`config.mk`:
```
export PLATFORM = ihp-sg13g2
export DESIGN_NAME = videocard_loader
export DESIGN_NICKNAME = d
export VERILOG_FILES = /design/src/rtl/videocard_loader.sv
export SDC_FILE = /design/constraint.sdc
export NUM_CORES = 1
export LEC_CHECK = 0
export BUFFER_PORTS_ARGS = -buffer_cell sg13g2_buf_2
export CORE_ASPECT_RATIO = 0.6
export CORE_MARGIN = 20
export CORE_UTILIZATION = 40
export CTS_CLUSTER_SIZE = 8
export DETAILED_ROUTE_END_ITERATION = 8
export PLACE_DENSITY = 0.71
export SLEW_MARGIN = 20
export SYNTH_ARGS = -nofsm -noshare
export SYNTH_HDL_FRONTEND = slang
export SYNTH_SLANG_ARGS = --single-unit
```
`constraint.sdc`:
```
create_clock -name clk -period 1.8 [get_ports clk]
set_input_delay 0.45 -clock clk [delete_from_list [all_inputs] [get_ports clk]]
set_output_delay 0.45 -clock clk [all_outputs]
set_load 0.03 [all_outputs]
```
`src/rtl/videocard_loader.sv`:
```
// Command-driven loader for a card memory port and a control port.
// Optional poll timeout: define LOADER_TIMEOUT_EN.
module videocard_loader #(
  parameter int WIDTH        = 32,
  parameter int ADDR_W       = 17,
  parameter int READ_LATENCY = 2,
  parameter int POLL_GAP     = 4,
  parameter int TIMEOUT      = 65535
) (
  input  logic              clk,
  input  logic              reset_sink_reset,
  input  logic              cmd_valid,
  output logic              cmd_ready,
  input  logic [1:0]        cmd_op,
  input  logic [ADDR_W-1:0] cmd_addr,
  input  logic [WIDTH-1:0]  cmd_data,
  output logic              rsp_valid,
  output logic [WIDTH-1:0]  rsp_data,
  output logic [ADDR_W-1:0] m_address,
  output logic [WIDTH-1:0]  m_writedata,
  input  logic [WIDTH-1:0]  m_readdata,
  output logic              m_write,
  output logic              m_read,
  output logic [3:0]        m_byteenable,
  output logic [2:0]        c_address,
  output logic [WIDTH-1:0]  c_writedata,
  input  logic [WIDTH-1:0]  c_readdata,
  output logic              c_write,
  output logic              c_read,
  output logic              busy,
  output logic              error
);

  localparam int CNT_W = 16;

`ifdef LOADER_TIMEOUT_EN
  localparam logic TMO_EN = 1'b1;
`else
  localparam logic TMO_EN = 1'b0;
`endif

  typedef enum logic [2:0] {
    S_IDLE,
    S_MWR,
    S_MRD,
    S_CWR,
    S_POLL,
    S_GAP,
    S_CLEAR
  } state_t;

  state_t             r_state;
  state_t             w_next;
  logic [CNT_W-1:0]   r_cnt;
  logic [31:0]        r_polls;
  logic [ADDR_W-1:0]  r_m_addr;
  logic [WIDTH-1:0]   r_m_wdata;
  logic [2:0]         r_c_addr;
  logic [WIDTH-1:0]   r_c_wdata;
  logic [WIDTH-1:0]   r_sample;
  logic [WIDTH-1:0]   r_rsp_data;
  logic               r_rsp_valid;
  logic               r_error;
  logic               w_accept;
  logic               w_lat_done;
  logic               w_gap_done;
  logic               w_tmo;

  assign w_accept   = cmd_valid && (r_state == S_IDLE);
  assign w_lat_done = (r_cnt == CNT_W'(READ_LATENCY));
  assign w_gap_done = (r_cnt >= CNT_W'(POLL_GAP));
  assign w_tmo      = TMO_EN &&
                      (r_polls >= 32'(TIMEOUT));

  always_ff @(posedge clk) begin
    if (reset_sink_reset) begin
      r_state <= S_IDLE;
    end else begin
      r_state <= w_next;
    end
  end

  always_comb begin
    w_next    = r_state;
    cmd_ready = 1'b0;
    m_write   = 1'b0;
    m_read    = 1'b0;
    c_write   = 1'b0;
    c_read    = 1'b0;
    unique case (r_state)
      S_IDLE: begin
        cmd_ready = 1'b1;
        if (cmd_valid) begin
          unique case (cmd_op)
            2'b00:   w_next = S_MWR;
            2'b01:   w_next = S_MRD;
            2'b10:   w_next = S_CWR;
            default: w_next = S_POLL;
          endcase
        end
      end
      S_MWR: begin
        m_write = 1'b1;
        w_next  = S_IDLE;
      end
      S_MRD: begin
        m_read = (r_cnt == '0);
        if (w_lat_done) begin
          w_next = S_IDLE;
        end
      end
      S_CWR: begin
        c_write = 1'b1;
        w_next  = S_IDLE;
      end
      S_POLL: begin
        c_read = (r_cnt == '0);
        if (w_lat_done) begin
          if (c_readdata[0]) begin
            w_next = S_CLEAR;
          end else if (w_tmo) begin
            w_next = S_IDLE;
          end else begin
            w_next = S_GAP;
          end
        end
      end
      S_GAP: begin
        if (w_gap_done) begin
          w_next = S_POLL;
        end
      end
      S_CLEAR: begin
        c_write = 1'b1;
        w_next  = S_IDLE;
      end
      default: w_next = S_IDLE;
    endcase
  end

  // Latency/gap counter restarts on every state change; GAP counts from 1.
  always_ff @(posedge clk) begin
    if (reset_sink_reset) begin
      r_cnt <= '0;
    end else if (w_next != r_state) begin
      r_cnt <= (w_next == S_GAP) ? CNT_W'(1) : '0;
    end else if (r_state == S_MRD ||
                 r_state == S_POLL ||
                 r_state == S_GAP) begin
      r_cnt <= r_cnt + CNT_W'(1);
    end
  end

  always_ff @(posedge clk) begin
    if (reset_sink_reset) begin
      r_polls     <= '0;
      r_m_addr    <= '0;
      r_m_wdata   <= '0;
      r_c_addr    <= '0;
      r_c_wdata   <= '0;
      r_sample    <= '0;
      r_rsp_data  <= '0;
      r_rsp_valid <= 1'b0;
      r_error     <= 1'b0;
    end else begin
      r_rsp_valid <= 1'b0;
      if (w_accept) begin
        unique case (cmd_op)
          2'b00: begin
            r_m_addr  <= cmd_addr;
            r_m_wdata <= cmd_data;
          end
          2'b01: begin
            r_m_addr <= cmd_addr;
          end
          2'b10: begin
            r_c_addr  <= cmd_addr[2:0];
            r_c_wdata <= cmd_data;
          end
          default: begin
            r_c_addr <= 3'd1;
            r_polls  <= '0;
          end
        endcase
      end
      if (r_state == S_MRD && w_lat_done) begin
        r_rsp_valid <= 1'b1;
        r_rsp_data  <= m_readdata;
      end
      if (r_state == S_POLL && w_lat_done) begin
        r_polls <= r_polls + 32'd1;
        if (c_readdata[0]) begin
          r_sample  <= c_readdata;
          r_c_wdata <= '0;
        end else if (w_tmo) begin
          r_rsp_valid <= 1'b1;
          r_rsp_data  <= '1;
          r_error     <= 1'b1;
        end
      end
      if (r_state == S_CLEAR) begin
        r_rsp_valid <= 1'b1;
        r_rsp_data  <= r_sample;
      end
    end
  end

  assign m_address    = r_m_addr;
  assign m_writedata  = r_m_wdata;
  assign m_byteenable = 4'b1111;
  assign c_address    = r_c_addr;
  assign c_writedata  = r_c_wdata;
  assign rsp_valid    = r_rsp_valid;
  assign rsp_data     = r_rsp_data;
  assign busy         = (r_state != S_IDLE);
  assign error        = r_error & TMO_EN;

endmodule

```
==> results of run 1 <==
[logic make-up (layout without fill, tap and decap cells)]
group / count (synthesis) / count (layout) / synth area share [%]
buffers and inverters: 125 / 461 / 6.36
flip-flops: 168 / 168 / 56.2
AO/OA/AOI/OAI: 167 / 167 / 11.7
multiplexers: 2 / 2 / 0.248
other: 2 / 173 / 0.0991
AND/OR/NAND/NOR: 418 / 418 / 24.7
XOR/XNOR: 8 / 8 / 0.793
[where the power goes]
group          switching, W  internal, W  total [W]
Combinational      0.000415     0.000234   0.000649
Clock               0.00124      0.00265    0.00389
Sequential        0.0000345      0.00518    0.00521
[tightest hold or removal path: cells and delay by family]
family	cells	cell delay (ps)
buffers and inverters	1	60
and+or+nand+nor	1	30
AOI/OAI and AO/OA	1	50
[routing by layer]
layer | global-route usage [%] | share of wire [%] | up-vias
Metal1 | - | - | 3938
Metal2 | 20.9 | 53 | 3286
Metal3 | 14.8 | 46 | 69
Metal4 | 0.00790 | 0.90 | 0
Metal5 | 0 | 0 | -
[worst min path at each step]
stage	end	slack, ps	cells past startpoint
3_3_place_gp	c_writedata[30]$_SDFF_PP0_	280	2
5_1_grt	r_sample[20]$_SDFFE_PP0P_	210	3
3_5_place_dp	r_sample[14]$_SDFFE_PP0P_	290	2
4_1_cts	r_sample[20]$_SDFFE_PP0P_	210	3
6_report	r_sample[20]$_SDFFE_PP0P_	250	3
2_1_floorplan	r_sample[0]$_SDFFE_PP0P_	270	2
[area by class of cell]
cell class | instances | area share, %
multi-input combinational | 595 | 27.7
clock inverter | 8 | 0.218
inverter | 40 | 1.09
tie | 173 | 6.30
timing repair buffer | 364 | 15.8
clock buffer | 49 | 7.54
sequential | 168 | 41.4
[cell usage in the layout, fill, tap and decap left out, types with 3 or more instances in the layout]
cell type          n
sg13g2_or2_1      34
sg13g2_inv_1      48
sg13g2_nand2_2    30
sg13g2_dfrbpq_2    9
sg13g2_xor2_1      7
sg13g2_nand3_1     9
sg13g2_buf_2     259
sg13g2_nand2_1   205
sg13g2_nor2_1     24
sg13g2_a21oi_1   126
sg13g2_nand4_1     8
sg13g2_dfrbpq_1  159
sg13g2_nor2b_1    34
sg13g2_nor3_1      8
sg13g2_or4_1       3
sg13g2_buf_8      35
sg13g2_and3_1      8
sg13g2_nand2b_1    6
sg13g2_o21ai_1     5
sg13g2_nor4_2      6
sg13g2_buf_1     101
sg13g2_and2_1      5
sg13g2_buf_16     16
sg13g2_a221oi_1   34
sg13g2_nor4_1     32
sg13g2_tiehi     172
[sequential cells by signal (all words and copies together) (netlist names)]
signal       cells
c_writedata     32
m_writedata     32
r_sample        32
rsp_data        32
m_address       17
r_cnt           16
c_address        3
r_state          3
rsp_valid        1
[through the flow]
| stage | area [um2] | instances | setup TNS [ps] |
|---|---|---|---|
| floorplan | 15900 | 1061 | 0 |
| global placement | 18200 | 1322 | 0 |
| finish | 19900 | 1397 | -8.68 |
| CTS | 19800 | 1383 | -13.3 |
| global route | 19900 | 1397 | -133 |
| detailed placement | 18200 | 1322 | 0 |
[what timing repair did]
item,in CTS,in global routing
gates resized for setup,13,10
endpoints found under the setup margin,2,4
setup buffers,5,14
hold buffers,0,0
pin swaps,4,4
==> results by group, run 1 <==
Outcome
  • Status: complete, but fails checks
  • Violations in the final reports: max-fanout violations, negative setup slack

Critical path
  • CP max stage delay: 200 ps
  • Origin of the critical flop-to-flop path: r_cnt[8]$_SDFFE_PP0P_
  • Worst Reg-to-Reg Cells: 11
  • Sort of element at the start of the critical path: register
  • Combined buffer and inverter count along the critical path: 2
  • CP required: between 1000 and 1500 ps
  • Crit-path slowest cell: sg13g2_dfrbpq_2
  • Critical path launch point: r_cnt[8]$_SDFFE_PP0P_
  • Setup CP Type: reg -> out
  • Crit path max-delay family: simple AND/OR/NAND/NOR gates
  • Critical Path AT: between 1000 and 1500 ps
  • Worst Setup EP: m_read
  • Sort of element at the end of the critical path: output port
  • Worst flop-to-flop path endpoint: rsp_data[25]$_SDFFE_PP0P_
  • Maximum fanout along the worst path: 5
  • Logic depth of the worst path, buffers included: 5
  • Cells along the critical path: nor4_2 -> nand4_1 -> buf_2 -> nor4_2 -> buf_2
  • Worst-case register-to-register setup slack: approximately 110 ps

Die
  • Number of top-level pins: ~250
  • Number of placement rows: 38
  • Horizontal extent of the die: ~290 um
  • Area of the placeable core: approximately 0.035 mm2
  • Inserted tap cell count: 0
  • DIE HEIGHT: between 150 and 200 um
  • Die ar.: about 0.054 mm2
  • Effective utilization at floorplan: ~41%

Drt
  • Number of DRC markers after the initial detailed-route iteration: 304
  • Total detailed-routing wirelength: around 37 mm
  • DRC violations left: 0
  • Number of search-and-repair iterations in the first detailed-routing pass: 4
  • Sum of routed wire segments on Metal2: 19.5 mm
  • Vias per inst: about 5.2
  • Detailed-routed wire length on Metal4: 329 um
  • Via Count: roughly 7300
  • Remaining antenna violation count: 0
  • Avg WL per Cell: 26.1 um
  • Metal3 wirelength from detailed routing: approximately 17 mm

Clocking
  • CTS H-Tree Depth: 5
  • Clock slew seen by the registers of the worst setup and hold paths: 30 ps
  • Clock tree buffer depth: 3
  • Number of sinks driven by the clock tree: between 150 and 200
  • Cts bufs inserted: 49
  • Clock latency on the worst-skew pair: ~370 ps
  • CTS tree: built
  • CTS root buf: sg13g2_buf_8

Timing
  • Clock Skews: ~6 ps
  • PnR worst setup slack: -8.68 ps
  • Tcrit/Tclk final: 100%
  • Worst hold margin: roughly 250 ps
  • Max-slew headroom: between 80% and 90%
  • Shortest clock period the worst path allows after layout: roughly 1800 ps
  • Final-report hold violation count: 0
  • Number of slew-limit violations in the final report: 0
  • Final setup violating endpoints: 1
  • Pins over their fanout limit: 1
  • Least-Margin Pin Slew: about 260 ps
  • Setup repair after global routing missed its margin: yes
  • Maximum clock frequency: 0.553 GHz

Synthesis
  • Yosys cell types: 32
  • Mapped Area: ~0.015 mm2
  • Most frequent cells after synthesis: 205 x sg13g2_nand2_1, 168 x sg13g2_dfrbpq_1, 126 x sg13g2_a21oi_1
  • Post-Synthesis Mean Instance Area: 16.5 um2
  • Most frequent cell after synthesis: sg13g2_nand2_1
  • Largest cells by area after synthesis: sg13g2_dfrbpq_1 56%, sg13g2_nand2_1 10%, sg13g2_a21oi_1 7.8%, sg13g2_a221oi_1 3.4%, sg13g2_buf_1 3.2%
  • Seq cells post-synth: between 150 and 200
  • Post-Synthesis Cells: between 800 and 900
  • Most common flop cell mapped by yosys: sg13g2_dfrbpq_1
  • Synth warnings: 1
  • Post-synth top area cell: sg13g2_dfrbpq_1
  • Sequential fraction of the synthesis area: ~56%
  • Share of the synthesized area in the top cell type: 56.2%

Global route
  • First-pass GRT wire length: around 55 mm
  • Antenna violations before repair: 0
  • Pin count of the biggest net entering global routing: 17
  • Aggregate global-route resource usage: under 10%
  • Via count of the first global-routing pass: roughly 7900
  • Gr ovfl total: 0

Placement
  • Buffers added on ports: 240
  • RD Place Congestion: around 0.52
  • Detailed-placement wirelength estimate: slightly below 30 mm
  • Post-Place Worst Slack: between 70 and 80 ps

Final layout
  • Number of filler cells placed in the layout: 1976
  • Antenna cells: 0
  • Area occupied by multi-input gates: approximately 0.0055 mm2
  • Utilization after layout: between 50% and 60%
  • Share of post-route cells with drive strength above 1: around 26%
  • Area grow syn2layout: 36.1%
  • Net count of the finished layout: 1509
  • Sequential cell area: approximately 0.008 mm2

Min path
  • Worst min-delay path class: in -> reg
  • Startpoint of the worst hold path: c_readdata[20]

Power and ir drop
  • Worst voltage drop across the vdd grid: between 0.015 and 0.02 V
  • Overall power consumption: between 0.009 and 0.01 W
  • Power density relative to cell area: just under 500 mW/mm2
  • Total leakage power: 1080 nW

Job
  • Max-cap violations: 0
(Power assumes the default switching activity.)
==> run 2: changes to the inputs <==
Settings changed: CAP_MARGIN from default to 25, SKIP_CTS_REPAIR_TIMING from default to 1.
==> run 2 against run 1 <==
The flow still finishes with violations (max-fanout violations, negative setup slack). Clock skew up 0.52 ps. Clock-buffer cell count unchanged. Die area unchanged. Wire length down 0.83%. Highest routed layer is now Metal5. Fmax down 3.3%. Clock power about the same. Via count down 0.81%.
==> results by group, run 2 (synthesis results as in run 1) <==
Timing
  • Max-slew headroom: 90.5% (was 89.8%)
  • Least-Margin Pin Slew: 238 ps (was 257 ps)
  • Number of slew-limit violations in the final report: 0 (unchanged)
  • Final setup violating endpoints: 2 (was 1)
  • Clock Skews: 6.53 ps (was 6.02 ps)
  • Final-report hold violation count: 0 (unchanged)
  • Setup repair after global routing missed its margin: yes (unchanged)
  • Sum of negative setup slack: -91.9 ps (was -8.68 ps)
  • PnR worst setup slack: -70.2 ps (was -8.68 ps)
  • Tcrit/Tclk final: 104% (was 100%)
  • Shortest clock period the worst path allows after layout: 1870 ps (was 1810 ps)
  • Maximum clock frequency: 0.535 GHz (was 0.553 GHz)
  • Pins over their fanout limit: 1 (unchanged)

Final layout
  • Area grow syn2layout: 35.5% (was 36.1%)
  • Antenna cells: 0 (unchanged)
  • Number of cells in the finished layout apart from fillers: 1385 (was 1397)
  • Net count of the finished layout: 1497 (was 1509)
  • Commonest non-fill, non-tap cell in the layout: sg13g2_buf_2 (unchanged)
  • Share of post-route cells with drive strength above 1: 25.5% (was 25.8%)
  • Most frequent cells in the layout: 255 x sg13g2_buf_2, 205 x sg13g2_nand2_1, 172 x sg13g2_tiehi (was 259 x sg13g2_buf_2, 205 x sg13g2_nand2_1, 172 x sg13g2_tiehi)

Drt
  • Total detailed-routing wirelength: 36.2 mm (was 36.5 mm)
  • Number of DRC markers after the initial detailed-route iteration: 259 (was 304)
  • Number of search-and-repair iterations in the first detailed-routing pass: 4 (unchanged)
  • Avg WL per Cell: 26.2 um (was 26.1 um)
  • Via Count: 7234 (was 7293)
  • Vias per inst: 5.22 (about the same)
  • Remaining antenna violation count: 0 (unchanged)
  • DRC violations left: 0 (unchanged)

Critical path
  • Critical Path AT: 1420 ps (was 1360 ps)
  • Setup CP Type: reg -> out (unchanged)
  • Maximum fanout along the worst path: 7 (was 5)
  • Cells along the critical path: nor4_2 -> nand4_1 -> buf_1 -> nor4_2 -> buf_2 (was nor4_2 -> nand4_1 -> buf_2 -> nor4_2 -> buf_2)
  • Worst flop-to-flop path endpoint: r_sample[5]$_SDFFE_PP0P_ (was rsp_data[25]$_SDFFE_PP0P_)
  • Sort of element at the start of the critical path: register (unchanged)
  • Crit path max-delay family: simple AND/OR/NAND/NOR gates (unchanged)
  • Sort of element at the end of the critical path: output port (unchanged)
  • CP max stage delay: 230 ps (was 200 ps)
  • Combined buffer and inverter count along the critical path: 2 (unchanged)
  • CP required: 1350 ps (about the same)
  • Critical path launch point: r_cnt[8]$_SDFFE_PP0P_ (unchanged)
  • Worst Reg-to-Reg Cells: 9 (was 11)
  • Origin of the critical flop-to-flop path: r_cnt[8]$_SDFFE_PP0P_ (unchanged)
  • Worst-case register-to-register setup slack: 110 ps (about the same)
  • Logic depth of the worst path, buffers included: 5 (unchanged)
  • Crit-path slowest cell: sg13g2_nand4_1 (was sg13g2_dfrbpq_2)
  • CP most frequent cell: sg13g2_nor4_2
  • Worst Setup EP: m_read (unchanged)

Power and ir drop
  • Relative contribution of sequential cells to total power: 53.5% (was 53.4%)
  • Net switching power: 0.00168 W (was 0.00169 W)
  • Gate power share: 6.7% (about the same)
  • Pint: 0.00806 W (about the same)
  • Worst voltage drop across the vdd grid: 0.0164 V (about the same)
  • Power density relative to cell area: 491 mW/mm2 (was 489 mW/mm2)
  • Net switching fraction of the power: 17.3% (about the same)
  • Fraction of power consumed by the clock network: 39.9% (about the same)
  • Total leakage power: 1080 nW (about the same)

Die
  • Area of the placeable core: 0.0354 mm2 (unchanged)
  • DIE HEIGHT: 188 um (unchanged)
  • Number of placement rows: 38 (unchanged)
  • Inserted tap cell count: 0 (unchanged)
  • Number of top-level pins: 246 (unchanged)
  • Die ar.: 0.0540 mm2 (unchanged)
  • Horizontal extent of the die: 287 um (unchanged)
  • Effective utilization at floorplan: 41.3% (unchanged)

Placement
  • Detailed-placement wirelength estimate: 29.5 mm (unchanged)
  • # placed instances: 1322 (unchanged)
  • RD Place Congestion: 0.524 (unchanged)
  • Buffers added on ports: 240 (unchanged)

Clocking
  • CTS H-Tree Depth: 5 (unchanged)
  • Clock slew seen by the registers of the worst setup and hold paths: 30 ps (about the same)
  • Number of sinks driven by the clock tree: 168 (unchanged)
  • CTS tree: built (unchanged)
  • Clock latency on the worst-skew pair: 370 ps (about the same)
  • Clock tree buffer depth: 3 (unchanged)
  • CTS root buf: sg13g2_buf_8 (unchanged)
  • Cts bufs inserted: 49 (unchanged)

Global route
  • Pin count of the biggest net entering global routing: 17 (unchanged)
  • First-pass GRT wire length: 55.0 mm (was 55.3 mm)
  • Gr ovfl total: 0 (unchanged)
  • Via count of the first global-routing pass: 7820 (was 7853)
  • Aggregate global-route resource usage: 8.74% (was 8.79%)
  • Antenna violations before repair: 0 (unchanged)

Outcome
  • Status: complete, but fails checks (unchanged)
  • Violations in the final reports: max-fanout violations, negative setup slack (unchanged)

Min path
  • Number of cells on the worst hold path: 3 (unchanged)
  • Worst min-delay path class: in -> reg (unchanged)

Job
  • Max-cap violations: 0 (unchanged)
-- run 2: changes by cell type in the layout (fill, tap and decap cells not counted) --
cell | before | now
sg13g2_buf_1 | 101 | 93
sg13g2_dfrbpq_2 | 9 | 6
sg13g2_dfrbpq_1 | 159 | 162
sg13g2_buf_2 | 259 | 255
-- run 2: worst min-delay path, delay by kind of cell --
family / cells / cell delay [ps]
buffers and inverters: 1 / 60
AO/OA/AOI/OAI: 1 / 50
AND/OR/NAND/NOR: 1 / 30
-- run 2: routing by layer --
metal / wire, um / global-route usage (%)
Metal2: 19400 / 20.7
Metal3: 16500 / 14.8
Metal4: 337 / 0.00790
Metal5: 3 / 0
-- run 2: layout make-up --
cell class | instances | area (um2)
Multi-Input combinational cell | 595 | 5510
Inverter | 40 | 218
Sequential cell | 168 | 8240
Fill cell | 1978 | 15600
Clock buffer | 49 | 1500
Timing Repair Buffer | 352 | 3060
Tie cell | 173 | 1260
Clock inverter | 8 | 43.5
-- run 2: worst min-delay path by stage --
stage,startpoint,to
6_report,c_readdata[20],r_sample[20]$_SDFFE_PP0P_
3_3_place_gp,c_writedata[30]$_SDFF_PP0_,c_writedata[30]$_SDFF_PP0_
5_1_grt,c_readdata[20],r_sample[20]$_SDFFE_PP0P_
4_1_cts,c_readdata[20],r_sample[20]$_SDFFE_PP0P_
3_5_place_dp,r_sample[14]$_SDFFE_PP0P_,r_sample[14]$_SDFFE_PP0P_
2_1_floorplan,r_sample[0]$_SDFFE_PP0P_,r_sample[0]$_SDFFE_PP0P_
-- run 2: through the flow --
| stage | worst slack (ps) | util, % | cell area (um2) | hold WS, ps | total power (W) |
|---|---|---|---|---|---|
| 3_3_place_gp | 151 | 51.3 | 18200 | 282 | 0.00588 |
| 3_5_place_dp | 71.9 | 51.3 | 18200 | 287 | 0.00589 |
| 5_1_grt | -168 | 56.0 | 19800 | 214 | 0.0100 |
| 2_1_floorplan | 53.1 | - | 15900 | 273 | 0.00561 |
| 4_1_cts | -237 | 55.7 | 19700 | 212 | 0.00979 |
| 6_report | -70.2 | 56.0 | 19800 | 250 | 0.00974 |
-- run 2: power by group through the flow --
| stage | clock network, W | registers, W | logic, W |
|---|---|---|---|
| global route | 0.00412 | 0.00521 | 0.000712 |
| floorplan | 0 | 0.00531 | 0.000291 |
| detailed placement | 0 | 0.00525 | 0.000638 |
| CTS | 0.00394 | 0.00521 | 0.000640 |
| finish | 0.00388 | 0.00521 | 0.000648 |
| global placement | 0 | 0.00525 | 0.000633 |
==> run 3: changes to the inputs <==
Settings changed: CORE_UTILIZATION 40 to 45, PLACE_DENSITY 0.71 to 0.78.
==> run 3 against run 2 <==
Sequential power about the same. Utilization increased by 6.9 points. Largest power group unchanged. Largest cell class unchanged. The run still ends with max-fanout violations, negative setup slack unresolved. Worst setup slack improved by 57 ps. First-iteration DRC count increased by 28%.
==> results by group, run 3 (synthesis results as in run 1) <==
Timing
  • Pins over their fanout limit: 1 (unchanged)
  • Sum of negative setup slack: -12.9 ps (was -91.9 ps)
  • Final setup violating endpoints: 1 (was 2)
  • Max-slew headroom: 87.3% (was 90.5%)
  • Clock Skews: 10.5 ps (was 6.53 ps)
  • PnR worst setup slack: -12.9 ps (was -70.2 ps)
  • Tcrit/Tclk final: 101% (was 104%)
  • Final-report hold violation count: 0 (unchanged)
  • Least-Margin Pin Slew: 319 ps (was 238 ps)
  • Number of slew-limit violations in the final report: 0 (unchanged)
  • Setup repair after global routing missed its margin: yes (unchanged)
  • Shortest clock period the worst path allows after layout: 1810 ps (was 1870 ps)
  • Maximum clock frequency: 0.552 GHz (was 0.535 GHz)

Placement
  • RD Place Congestion: 0.525 (was 0.524)
  • Post-Place Worst Slack: 34.8 ps (was 71.9 ps)
  • # placed instances: 1326 (was 1322)
  • Detailed-placement wirelength estimate: 29.2 mm (was 29.5 mm)
  • Buffers added on ports: 240 (unchanged)
  • Cell Area, Placed: 0.0182 mm2 (about the same)

Clocking
  • Clock slew seen by the registers of the worst setup and hold paths: 30 ps (about the same)
  • CTS H-Tree Depth: 5 (unchanged)
  • CTS tree: built (unchanged)
  • CTS root buf: sg13g2_buf_8 (unchanged)
  • Cts bufs inserted: 49 (unchanged)
  • Clock tree buffer depth: 3 (unchanged)
  • Number of sinks driven by the clock tree: 168 (unchanged)
  • Clock latency on the worst-skew pair: 360 ps (was 370 ps)

Final layout
  • Number of cells in the finished layout apart from fillers: 1390 (was 1385)
  • Share of post-route cells with drive strength above 1: 25.0% (was 25.5%)
  • Summed area of non-filler cells in the final layout: 0.0199 mm2 (was 0.0198 mm2)
  • Sequential cell area: 0.00824 mm2 (about the same)
  • Area occupied by multi-input gates: 0.00551 mm2 (unchanged)
  • Number of filler cells placed in the layout: 1675 (was 1978)
  • Commonest non-fill, non-tap cell in the layout: sg13g2_buf_2 (unchanged)
  • Antenna cells: 0 (unchanged)
  • Most frequent cells in the layout: 249 x sg13g2_buf_2, 205 x sg13g2_nand2_1, 172 x sg13g2_tiehi (was 255 x sg13g2_buf_2, 205 x sg13g2_nand2_1, 172 x sg13g2_tiehi)
  • Area grow syn2layout: 35.7% (was 35.5%)
  • Net count of the finished layout: 1502 (was 1497)

Drt
  • DRC violations left: 0 (unchanged)
  • Total detailed-routing wirelength: 36.4 mm (was 36.2 mm)
  • Avg WL per Cell: 26.2 um (about the same)
  • Vias per inst: 5.31 (was 5.22)
  • Number of search-and-repair iterations in the first detailed-routing pass: 5 (was 4)
  • Number of DRC markers after the initial detailed-route iteration: 331 (was 259)
  • Via Count: 7385 (was 7234)
  • Remaining antenna violation count: 0 (unchanged)

Critical path
  • Critical Path AT: 1360 ps (was 1420 ps)
  • CP required: 1350 ps (about the same)
  • Origin of the critical flop-to-flop path: r_cnt[10]$_SDFFE_PP0P_ (was r_cnt[8]$_SDFFE_PP0P_)
  • Setup CP Type: reg -> out (unchanged)
  • Critical path launch point: r_cnt[10]$_SDFFE_PP0P_ (was r_cnt[8]$_SDFFE_PP0P_)
  • Sort of element at the end of the critical path: output port (unchanged)
  • Maximum fanout along the worst path: 6 (was 7)
  • Sort of element at the start of the critical path: register (unchanged)

Min path
  • Startpoint of the worst hold path: cmd_addr[9] (was c_readdata[20])
  • Worst min-delay path class: in -> reg (unchanged)

Global route
  • Pin count of the biggest net entering global routing: 17 (unchanged)
  • Antenna violations before repair: 0 (unchanged)
  • First-pass GRT wire length: 53.8 mm (was 55.0 mm)
  • Gr ovfl total: 0 (unchanged)
  • Via count of the first global-routing pass: 7716 (was 7820)
  • Aggregate global-route resource usage: 9.50% (was 8.74%)

Die
  • Number of top-level pins: 246 (unchanged)
  • Die ar.: 0.0491 mm2 (was 0.0540 mm2)
  • Effective utilization at floorplan: 46.3% (was 41.3%)
  • Horizontal extent of the die: 273 um (was 287 um)
  • Area of the placeable core: 0.0316 mm2 (was 0.0354 mm2)
  • Inserted tap cell count: 0 (unchanged)
  • DIE HEIGHT: 180 um (was 188 um)
  • Number of placement rows: 36 (was 38)

Job
  • Max-cap violations: 0 (unchanged)

Outcome
  • Status: complete, but fails checks (unchanged)
  • Violations in the final reports: max-fanout violations, negative setup slack (unchanged)

Power and ir drop
  • Overall power consumption: 0.00975 W (was 0.00974 W)
  • Worst voltage drop across the vdd grid: 0.0163 V (was 0.0164 V)
  • Total leakage power: 842 nW (was 1080 nW)
  • Power density relative to cell area: 490 mW/mm2 (was 491 mW/mm2)
==> run 3: per-stage QoR <==
step / utilization, % / hold WS (ps)
5_1_grt: 62.9 / 225
4_1_cts: 62.5 / 220
3_3_place_gp: 57.6 / 281
2_1_floorplan: - / 273
6_report: 62.9 / 258
3_5_place_dp: 57.6 / 287
==> run 3: cell type report <==
cell class	instances	share of cell area, %
tie	173	6.32
inverter	40	1.10
sequential	168	41.4
clock buffer	49	7.57
clock inverter	8	0.219
multi-input combinational	595	27.7
timing repair buffer	357	15.6
==> run 3: final timing paths <==
path / to / slack (ps) / cells past startpoint
max: c_read / -10 / 6
min: m_address[9]$_SDFFE_PP0P_ / 260 / 3
min reg2reg: r_sample[0]$_SDFFE_PP0P_ / 290 / 2
max reg2reg: r_sample[6]$_SDFFE_PP0P_ / 160 / 9
==> run 3: power breakdown <==
part | total [W] | internal (W) | switching (W)
registers | 0.00521 | 0.00517 | 0.0000339
clock network | 0.00389 | 0.00265 | 0.00125
logic | 0.000647 | 0.000233 | 0.000414
total | 0.00975 | 0.00805 | 0.00169
==> run 3: worst max-delay path, cell delays in order (launching register included) <==
cell	delay (ps)
sg13g2_dfrbpq_1	230
sg13g2_nor4_2	180
sg13g2_nand4_1	150
sg13g2_buf_2	140
sg13g2_buf_8	90
sg13g2_nor3_2	100
sg13g2_buf_8	110
==> run 3: metal layers <==
layer   GRT usage [%]  up-vias  wire [um]
Metal5              0        -          0
Metal4          0.136        0        919
Metal3           15.3      151      15900
Metal2           23.5     3304      19500
Metal1              -     3930          -
